## src/rtl/counter_pkg.sv

```systemverilog
// Shared constants and types for the synchronous modulo-N up counter.
// Holds default WIDTH/MODULUS, the count_t type and the terminal value.
package counter_pkg;

   localparam int DEF_WIDTH   = 4;
   localparam int DEF_MODULUS = 16;

   typedef logic [DEF_WIDTH-1:0] count_t;

   localparam count_t TC_VALUE = count_t'(DEF_MODULUS - 1);

endpackage

```

## src/rtl/flipflop_d_pos_clk_pos_rst.sv

```systemverilog
// Single D flip-flop: rising-edge clock, asynchronous active-high reset.
// Ports: clk, rst (async, high), d (data in), q (registered out).
module flipflop_d_pos_clk_pos_rst (
   input  logic clk,
   input  logic rst,
   input  logic d,
   output logic q
);

   always_ff @(posedge clk or posedge rst) begin
      if (rst) q <= 1'b0;
      else     q <= d;
   end

endmodule

```

## src/rtl/counter_sync_up_mod.sv

```systemverilog
// Fully clocked modulo-MODULUS up counter built from D flip-flop cells.
// Ports: Clk, Clr (async high), En, Load, D -> count, Tc, Co, Wrap.
// Optional parallel load compiled in with COUNTER_SYNC_UP_LOAD_EN.
module counter_sync_up_mod
   import counter_pkg::*;
#(
   parameter int WIDTH   = DEF_WIDTH,
   parameter int MODULUS = DEF_MODULUS
) (
   input  logic             Clk,
   input  logic             Clr,
   input  logic             En,
   input  logic             Load,
   input  logic [WIDTH-1:0] D,
   output logic [WIDTH-1:0] count,
   output logic             Tc,
   output logic             Co,
   output logic             Wrap
);

   localparam logic [WIDTH-1:0] TC  = WIDTH'(MODULUS - 1);
   localparam logic [WIDTH-1:0] ONE = WIDTH'(1);

   logic [WIDTH-1:0] nxt;
   logic             wrap_nxt;

   assign Tc = (count == TC);
   assign Co = Tc & En;

`ifndef COUNTER_SYNC_UP_LOAD_EN
   // Load and D stay on the interface but drive nothing here.
   logic unused_load;
   assign unused_load = ^{Load, D};
`endif

   always_comb begin
      nxt      = count;
      wrap_nxt = 1'b0;
`ifdef COUNTER_SYNC_UP_LOAD_EN
      // Load outranks En; values past the terminal are clamped.
      if (Load) begin
         nxt = (D > TC) ? TC : D;
      end else
`endif
      if (En) begin
         if (Tc) begin
            nxt      = '0;
            wrap_nxt = 1'b1;
         end else begin
            nxt = count + ONE;
         end
      end
   end

   for (genvar i = 0; i < WIDTH; i++) begin : g_bit
      flipflop_d_pos_clk_pos_rst u_ff (
         .clk (Clk),
         .rst (Clr),
         .d   (nxt[i]),
         .q   (count[i])
      );
   end

   flipflop_d_pos_clk_pos_rst u_wrap (
      .clk (Clk),
      .rst (Clr),
      .d   (wrap_nxt),
      .q   (Wrap)
   );

endmodule
```

## config.mk

```make
export PLATFORM = asap7
export DESIGN_NAME = counter_sync_up_mod
export DESIGN_NICKNAME = d
export VERILOG_FILES = /design/src/rtl/counter_pkg.sv /design/src/rtl/flipflop_d_pos_clk_pos_rst.sv /design/src/rtl/counter_sync_up_mod.sv
export SDC_FILE = /design/constraint.sdc
export NUM_CORES = 1
export LEC_CHECK = 0
export BUFFER_PORTS_ARGS = -buffer_cell BUFx3_ASAP7_75t_R
export CAP_MARGIN = 20
export CORE_AREA = 1 1 5.1 5.3
export CORNER = BC
export CTS_CLUSTER_DIAMETER = 50
export CTS_CLUSTER_SIZE = 24
export DETAILED_ROUTE_END_ITERATION = 12
export DIE_AREA = 0 0 6.1 6.3
export PLACE_DENSITY = 0.46
export SYNTH_ARGS = -nofsm -noshare
export SYNTH_HDL_FRONTEND = slang
export SYNTH_SLANG_ARGS = --single-unit
```

## constraint.sdc

```tcl
# times in ps, capacitances in fF
create_clock -name Clk -period 120 [get_ports Clk]
set_input_delay 24 -clock Clk [delete_from_list [all_inputs] [get_ports Clk]]
set_output_delay 24 -clock Clk [all_outputs]
set_load 10 [all_outputs]
```

; After elaboration in Yosys (flattened, before gate mapping)
; Index checks and enable logic that the tools add are counted.
[totals]
ff_bits = 5
in_bits = 8
out_inout_bits = 7
elab_cells = 11
[classes]
addsub = 1
eq_ne = 1
n_mux = 3
bitwise = 1
[ops]
columns = operator, count
row1 = $add 4x1->4 const B, 1
row2 = $eq 4x4->1 const B, 1
row3 = $mux 4, 1
row4 = $mux 1, 2
row5 = $and 1x1->1, 1

; Longest topological paths before layout
; Gate-level depths: netlist of run 1.
[depth]
depth_word = 3
depth_mapped = 3

; Cells and area by module
; A second synthesis of run 1 with hierarchy kept.
[hier_totals]
cells_unflattened = 29
area_unflattened_um2 = 4.024
[modules_own_cells]
columns = mod, n_inst, cells_per_inst, area_each_um2
row1 = flipflop_d_pos_clk_pos_rst, 5, 4, 0.569
row2 = counter_sync_up_mod, 1, 9, 1.181

; Worst setup path before layout of run 1
; Ideal clock, no wire load.
[synth_timing]
path_kind = flip-flop to output port
from = register g_bit[0].u_ff.q
to = output port Co
arrival_time_ps = 117.5
t_required_ps = 96.0
slack_ps = -21.5
path_stages_with_launch = 3
n_path_buf = 0
path_cell_list = DFFASRHQNx1 > OR5x1 > INVx1
[synth_via]
elab_chain_cells = 2
[synth_rtl]
columns = element, line_no
row1 = "start, declared", flipflop_d_pos_clk_pos_rst.sv:7  ; output logic q
row2 = "start signal, assigned", flipflop_d_pos_clk_pos_rst.sv:11  ; if (rst) q <= 1'b0;
row3 = "start signal, assigned", flipflop_d_pos_clk_pos_rst.sv:12  ; else q <= d;
row4 = $eq 4x4->1, counter_sync_up_mod.sv:27  ; assign Tc = (count == TC);
row5 = $and 1x1->1, counter_sync_up_mod.sv:28  ; assign Co = Tc & En;
row6 = "end, declared", counter_sync_up_mod.sv:17  ; output logic Co,
; No other way between the ends.

; Worst setup path in the final report of run 1
[layout_timing]
from = register g_bit[3].u_ff.q
to = output port Co
[layout_via]
elab_chain_cells = 2
[layout_rtl]
columns = element, line_no
row1 = "start, declared", flipflop_d_pos_clk_pos_rst.sv:7
row2 = "start signal, assigned", flipflop_d_pos_clk_pos_rst.sv:11
row3 = "start signal, assigned", flipflop_d_pos_clk_pos_rst.sv:12
row4 = $eq 4x4->1, counter_sync_up_mod.sv:27
row5 = $and 1x1->1, counter_sync_up_mod.sv:28
; No other way between the ends.

==> impl_metrics.env, run 1 <==
export IMPL_cts_tree="done"
export IMPL_startpoint_type="flip-flop"
export IMPL_ys_ff_latch=5
export IMPL_cts_sinks=5
export IMPL_clk_latency_ps=26
export IMPL_crit_fanout=3
export IMPL_final_util=0.420
export IMPL_yosys_area_top_type="DFFASRHQNx1"
export IMPL_holdWs_ps=1.11
export IMPL_use_m4=0.0172
export IMPL_start_util=0.228
export IMPL_nNetsFinal=59
export IMPL_diodes=0
export IMPL_finalCritPeriodShare=1.32
export IMPL_drt_iter0_drc=0
export IMPL_core_um2=16.4
export IMPL_finalSetupViolations=9
export IMPL_cp_end_kind="output port"
export IMPL_h_tree_depth=1
export IMPL_gr_usage_all_layers=0.0256
export IMPL_maxSlewViolCount=0
export IMPL_syn_avg_cell_area_um2=0.133
export IMPL_reg2reg_depth=4
export IMPL_crit_type="flip-flop to output port"
export IMPL_relSlewSlack=0.903
export IMPL_drtAntennaViolNets=0
export IMPL_violations="negative setup slack"
export IMPL_num_vias=284
export IMPL_maxCapViolCount=0
export IMPL_final_area_um2=6.90
export IMPL_power_leakage_nw=3.72
export IMPL_ys_seq_area_frac=0.508
export IMPL_ir_worst_vdd_mv=15.6
export IMPL_worst_pin_slew_ps=31.0
export IMPL_drc_errors=0
export IMPL_grt_pass1_wl_um=115
export IMPL_synth_cell_types=12
export IMPL_placed_area_um2=5.77
export IMPL_drt_pre_antenna_iters=1
export IMPL_syn_area_um2=3.73
export IMPL_fp_dieH_um=6.30
export IMPL_regToRegSetupSlack_ps=-7
export IMPL_hold_violations=0
export IMPL_post_drt_wl_per_cell_um=0.800
export IMPL_grt_pass1_vias=299
export IMPL_top_usage_layer="M2"
export IMPL_cts_root_buf="BUFx2"
export IMPL_fin_worst_skew_ps=0.931
export IMPL_clk_path_buf_depth=2
export IMPL_min_period_ps=159
export IMPL_syn_to_final_growth_pct=84.8
export IMPL_die_area_um2=38.4
export IMPL_viasPerCell=3.55
export IMPL_cp_data_arrival_time_ps=135
export IMPL_required_ps=96
export IMPL_numPortBuffers=9
export IMPL_setup_slack_ps=-39.0
export IMPL_pin_count=15
export IMPL_layout_drive_gt1_share=0.620
export IMPL_detailed_place_hpwl_um=49.4
export IMPL_grt_max_degree=6
export IMPL_use_m2=0.0454
export IMPL_rows=15
export IMPL_wl_um=64
export IMPL_pwr_density_cell_mw_per_mm2=89800
export IMPL_hp_class="primary input to asynchronous set/reset pin"
export IMPL_yosys_top_cells_area="DFFASRHQNx1, INVx1, XNOR2x1, BUFx2, OR4x1"
export IMPL_grt_ovfl_total=0
export IMPL_r2r_start="g_bit[0].u_ff.q"
export IMPL_rsz0062_at_grt="yes"
export IMPL_cts_made_buffers=3
export IMPL_synth_top_area_frac=0.508
export IMPL_clk_pin_slew_ps=9
export IMPL_max_freq_ghz=6.29
export IMPL_m3_usage=0.0431
export IMPL_yosysWarningCount=1
export IMPL_syn_inst=28
export IMPL_place_congestion=0.458
export IMPL_startpoint="g_bit[3].u_ff.q"
export IMPL_reg2reg_to="g_bit[3].u_ff.q"
export IMPL_status="finished, violations left"
export IMPL_fp_dieW_um=6.10
placed cells by master, fill, tap and decap left out:
master	n
INVx1	2
OR3x1	1
INVx3	3
BUFx3	11
INVx2	4
XNOR2x1	2
OR4x1	2
BUFx6f	7
BUFx2	4
DFFASRHQNx1	5
XNOR2x2	1
TIEHIx1	5
OR5x1	1
AND2x2	1
AO21x1	1
synthesized netlist by cell type:
master	count
INVx1	8
AO21x1	1
AND2x2	1
TIEHIx1	1
DFFASRHQNx1	5
INVx2	1
OR3x1	1
BUFx2	4
OR4x1	2
OR5x1	1
XNOR2x2	1
XNOR2x1	2
kinds of logic (layout without fill, tap and decap cells):
logic type                count (synthesis)  after routing  share of synthesized area
DFF                                       5              5                      0.508
AOI/OAI and AO/OA                         1              1                     0.0234
and+or+nand+nor                           5              5                      0.133
xor gates and xnor gates                  3              3                      0.137
other                                     1              5                     0.0117
buffers and inverters                    13             31                      0.188
power breakdown:
group	leakage, nW	internal (mW)	switching, mW
clock	0.174	0.0436	0.0242
combinational	2.97	0.206	0.221
sequential	0.580	0.104	0.0212
critical path, stage by stage, from the launching register on:
cell and delay [ps]:
DFFASRHQNx1 45, OR5x1 39, INVx3 8, BUFx6f 16
worst max-delay path by stage:
stage | end | slack (ps) | depth (start not counted)
after floorplan | Co | -7 | 2
after global placement | Co | -14 | 3
after detailed placement | Co | -15 | 3
after CTS | Co | -40 | 3
after global routing | Co | -43 | 3
final | Co | -39 | 3
layout make-up:
type                            count  area, µm²
Clock buffer                        4      0.292
Timing Repair Buffer               18       1.98
Fill cell                          98       9.51
Sequential cell                     5       1.90
Tie cell                            5      0.219
Multi-Input combinational cell      9       1.09
Tap cell                           30      0.875
Inverter                            9      0.539
flip-flops by register name, indices dropped and copies added, names as in the netlist:
name and flops:
g_bit.u_ff.q 4, u_wrap.q 1
layer usage:
metal / vias up / wire length [µm]
M1: 115 / -
M2: 150 / 23
M3: 14 / 30
M4: 5 / 7
M5: 0 / 3
M6: 0 / 0
M7: - / 0
timing repair:
item,CTS,global route
setup buffers,2,3
gates resized for setup,16,3
setup endpoints to repair,6,9
hold buffers,0,0
pin swaps,4,0
per-stage QoR:
stage | cells | setup TNS [ps] | power, mW | setup slack (ps)
2_1_floorplan | 32 | -9.98 | 0.375 | -6.72
3_3_place_gp | 72 | -20.5 | 0.453 | -14.4
3_5_place_dp | 72 | -21.7 | 0.453 | -15.2
4_1_cts | 78 | -152 | 0.593 | -40.0
5_1_grt | 80 | -183 | 0.637 | -42.8
6_report | 80 | -152 | 0.619 | -39.0
Note: power is estimated with default switching activity, not from simulation.
==> run 2, diff against run 1 <==
--- a/config.mk
+++ b/config.mk
@@ -14,6 +14,8 @@
 export DETAILED_ROUTE_END_ITERATION = 12
 export DIE_AREA = 0 0 6.1 6.3
 export PLACE_DENSITY = 0.46
+export RECOVER_POWER = 50
+export SETUP_SLACK_MARGIN = 5.0
 export SYNTH_ARGS = -nofsm -noshare
 export SYNTH_HDL_FRONTEND = slang
 export SYNTH_SLANG_ARGS = --single-unit
==> run 2 against run 1 <==
Against the previous run: the flow still finishes with violations (negative setup slack); combinational power is 4.7% higher; sequential share of layout area is 0.74 points lower; setup slack worse by 0.12 ps; count of clock-buffer cells in the layout stayed put; flip-flop and latch count stayed put; worst hold slack better by 0.88 ps; sequential power hardly changed; largest power group unchanged.
==> impl_metrics.env, run 2 (same netlist as run 1, synthesis figures left out) <==
export IMPL_cp_data_arrival_time_ps=135
export IMPL_grt_pass1_vias=302
export IMPL_rsz0062_at_grt="yes"
export IMPL_fp_dieW_um=6.10
export IMPL_maxCapViolCount=0
export IMPL_setup_slack_ps=-39.1
export IMPL_nNetsFinal=60
export IMPL_finalPower_mw=0.640
export IMPL_drc_errors=0
export IMPL_startpoint_type="flip-flop"
export IMPL_h_tree_depth=1
export IMPL_fin_worst_skew_ps=0.919
export IMPL_hold_violations=0
export IMPL_cts_root_buf="BUFx2"
export IMPL_numPortBuffers=9
export IMPL_violations="negative setup slack"
export IMPL_largest_register_ffs=4
export IMPL_finalCritPeriodShare=1.33
export IMPL_pin_count=15
export IMPL_start_util=0.228
export IMPL_crit_fanout=3
export IMPL_layout_drive_gt1_share=0.627
export IMPL_grt_pass1_wl_um=118
export IMPL_syn_to_final_growth_pct=89.9
export IMPL_num_vias=295
export IMPL_crit_type="flip-flop to output port"
export IMPL_final_cell_mix="BUFx3, BUFx6f, BUFx2, DFFASRHQNx1, TIEHIx1"
export IMPL_maxSlewViolCount=0
export IMPL_multi_input_area_um2=1.09
export IMPL_drt_pre_antenna_iters=1
export IMPL_post_drt_wl_per_cell_um=0.815
export IMPL_die_area_um2=38.4
export IMPL_wl_m3_um=30
export IMPL_ir_worst_vdd_mv=16.4
export IMPL_wl_um=66
export IMPL_cp_end_kind="output port"
export IMPL_clk_latency_ps=26
export IMPL_fillers=96
export IMPL_cts_sinks=5
export IMPL_required_ps=96
export IMPL_top_register="g_bit.u_ff.q"
export IMPL_ctsHoldBuffers=0
export IMPL_place_congestion=0.458
export IMPL_relSlewSlack=0.903
export IMPL_power_leakage_nw=3.93
export IMPL_status="finished, violations left"
export IMPL_fp_dieH_um=6.30
export IMPL_min_period_ps=159
export IMPL_max_freq_ghz=6.29
export IMPL_grt_max_degree=6
export IMPL_reg2reg_depth=4
export IMPL_hp_class="primary input to asynchronous set/reset pin"
export IMPL_clk_path_buf_depth=2
export IMPL_wl_m2_um=23
export IMPL_rows=15
export IMPL_worst_pin_slew_ps=30.9
export IMPL_pre_cts_slack_ps=-15.2
export IMPL_clk_pin_slew_ps=9
export IMPL_drt_iter0_drc=0
export IMPL_grt_ovfl_total=0
export IMPL_pwr_density_cell_mw_per_mm2=90300
export IMPL_wl_m4_um=8
export IMPL_diodes=0
export IMPL_gr_usage_all_layers=0.0260
export IMPL_seqCellArea_um2=1.90
export IMPL_top_regs="g_bit.u_ff.q: 4 flops, u_wrap.q: 1 flops"
export IMPL_cts_tree="done"
export IMPL_drtAntennaViolNets=0
export IMPL_finalSetupViolations=10
export IMPL_viasPerCell=3.64
export IMPL_cts_made_buffers=3
export IMPL_detailed_place_hpwl_um=49.4
export IMPL_core_um2=16.4
==> run 2: what timing repair did <==
action / 4_1_cts / 5_1_grt
hold endpoints to repair: 0 / 0
setup buffers: 3 / 3
setup endpoints to repair: 9 / 11
pin swaps: 4 / 0
resized for setup: 18 / 4
cloned: 0 / 0
==> run 2: where the power goes <==
| group | total [mW] | switching, mW | leakage [nW] | internal (mW) |
|---|---|---|---|---|
| Combinational | 0.447 | 0.224 | 3.18 | 0.222 |
| Sequential | 0.125 | 0.0213 | 0.580 | 0.104 |
| Clock | 0.0679 | 0.0243 | 0.174 | 0.0436 |
==> run 2: through the flow <==
step                setup TNS (ps)  cells   util  area (µm²)  hold slack (ps)
finish                        -154     81  0.432        7.09             1.99
global route                  -186     81  0.432        7.09             2.60
CTS                           -152     79  0.415        6.81             1.13
detailed placement           -21.7     72  0.352        5.77             32.0
global placement             -20.5     72  0.352        5.77             32.1
floorplan                    -9.98     32      -        3.97             21.8
==> run 2: path summary, 6_finish.rpt <==
check	start	end	slack, ps
min	Clr	g_bit[3].u_ff.q	2
min reg2reg	g_bit[2].u_ff.q	u_wrap.q	55
max in group asynchronous	Clr	g_bit[0].u_ff.q	108
max	g_bit[3].u_ff.q	Co	-39
min in group Clk	En	g_bit[3].u_ff.q	26
max reg2reg	g_bit[0].u_ff.q	g_bit[3].u_ff.q	-7
==> run 2: cell type report <==
type / count / share of cell area
tie: 5 / 0.0309
multi-input combinational: 9 / 0.154
timing repair buffer: 19 / 0.307
clock buffer: 4 / 0.0412
inverter: 9 / 0.0761
tap: 30 / 0.123
sequential: 5 / 0.267
==> run 2: critical path, cell delays in order, from the launching register on <==
cell,delay [ps]
DFFASRHQNx1,45
OR5x1,39
INVx3,8
BUFx6f,16
==> run 2: routing by layer <==
| layer | track usage | vias to the layer above | part of all wire |
|---|---|---|---|
| M7 | 0 | - | 0 |
| M6 | 0 | 0 | 0 |
| M5 | 0.0229 | 0 | 0.045 |
| M4 | 0.0172 | 6 | 0.12 |
| M3 | 0.0431 | 17 | 0.45 |
| M2 | 0.0475 | 155 | 0.35 |
| M1 | - | 117 | - |
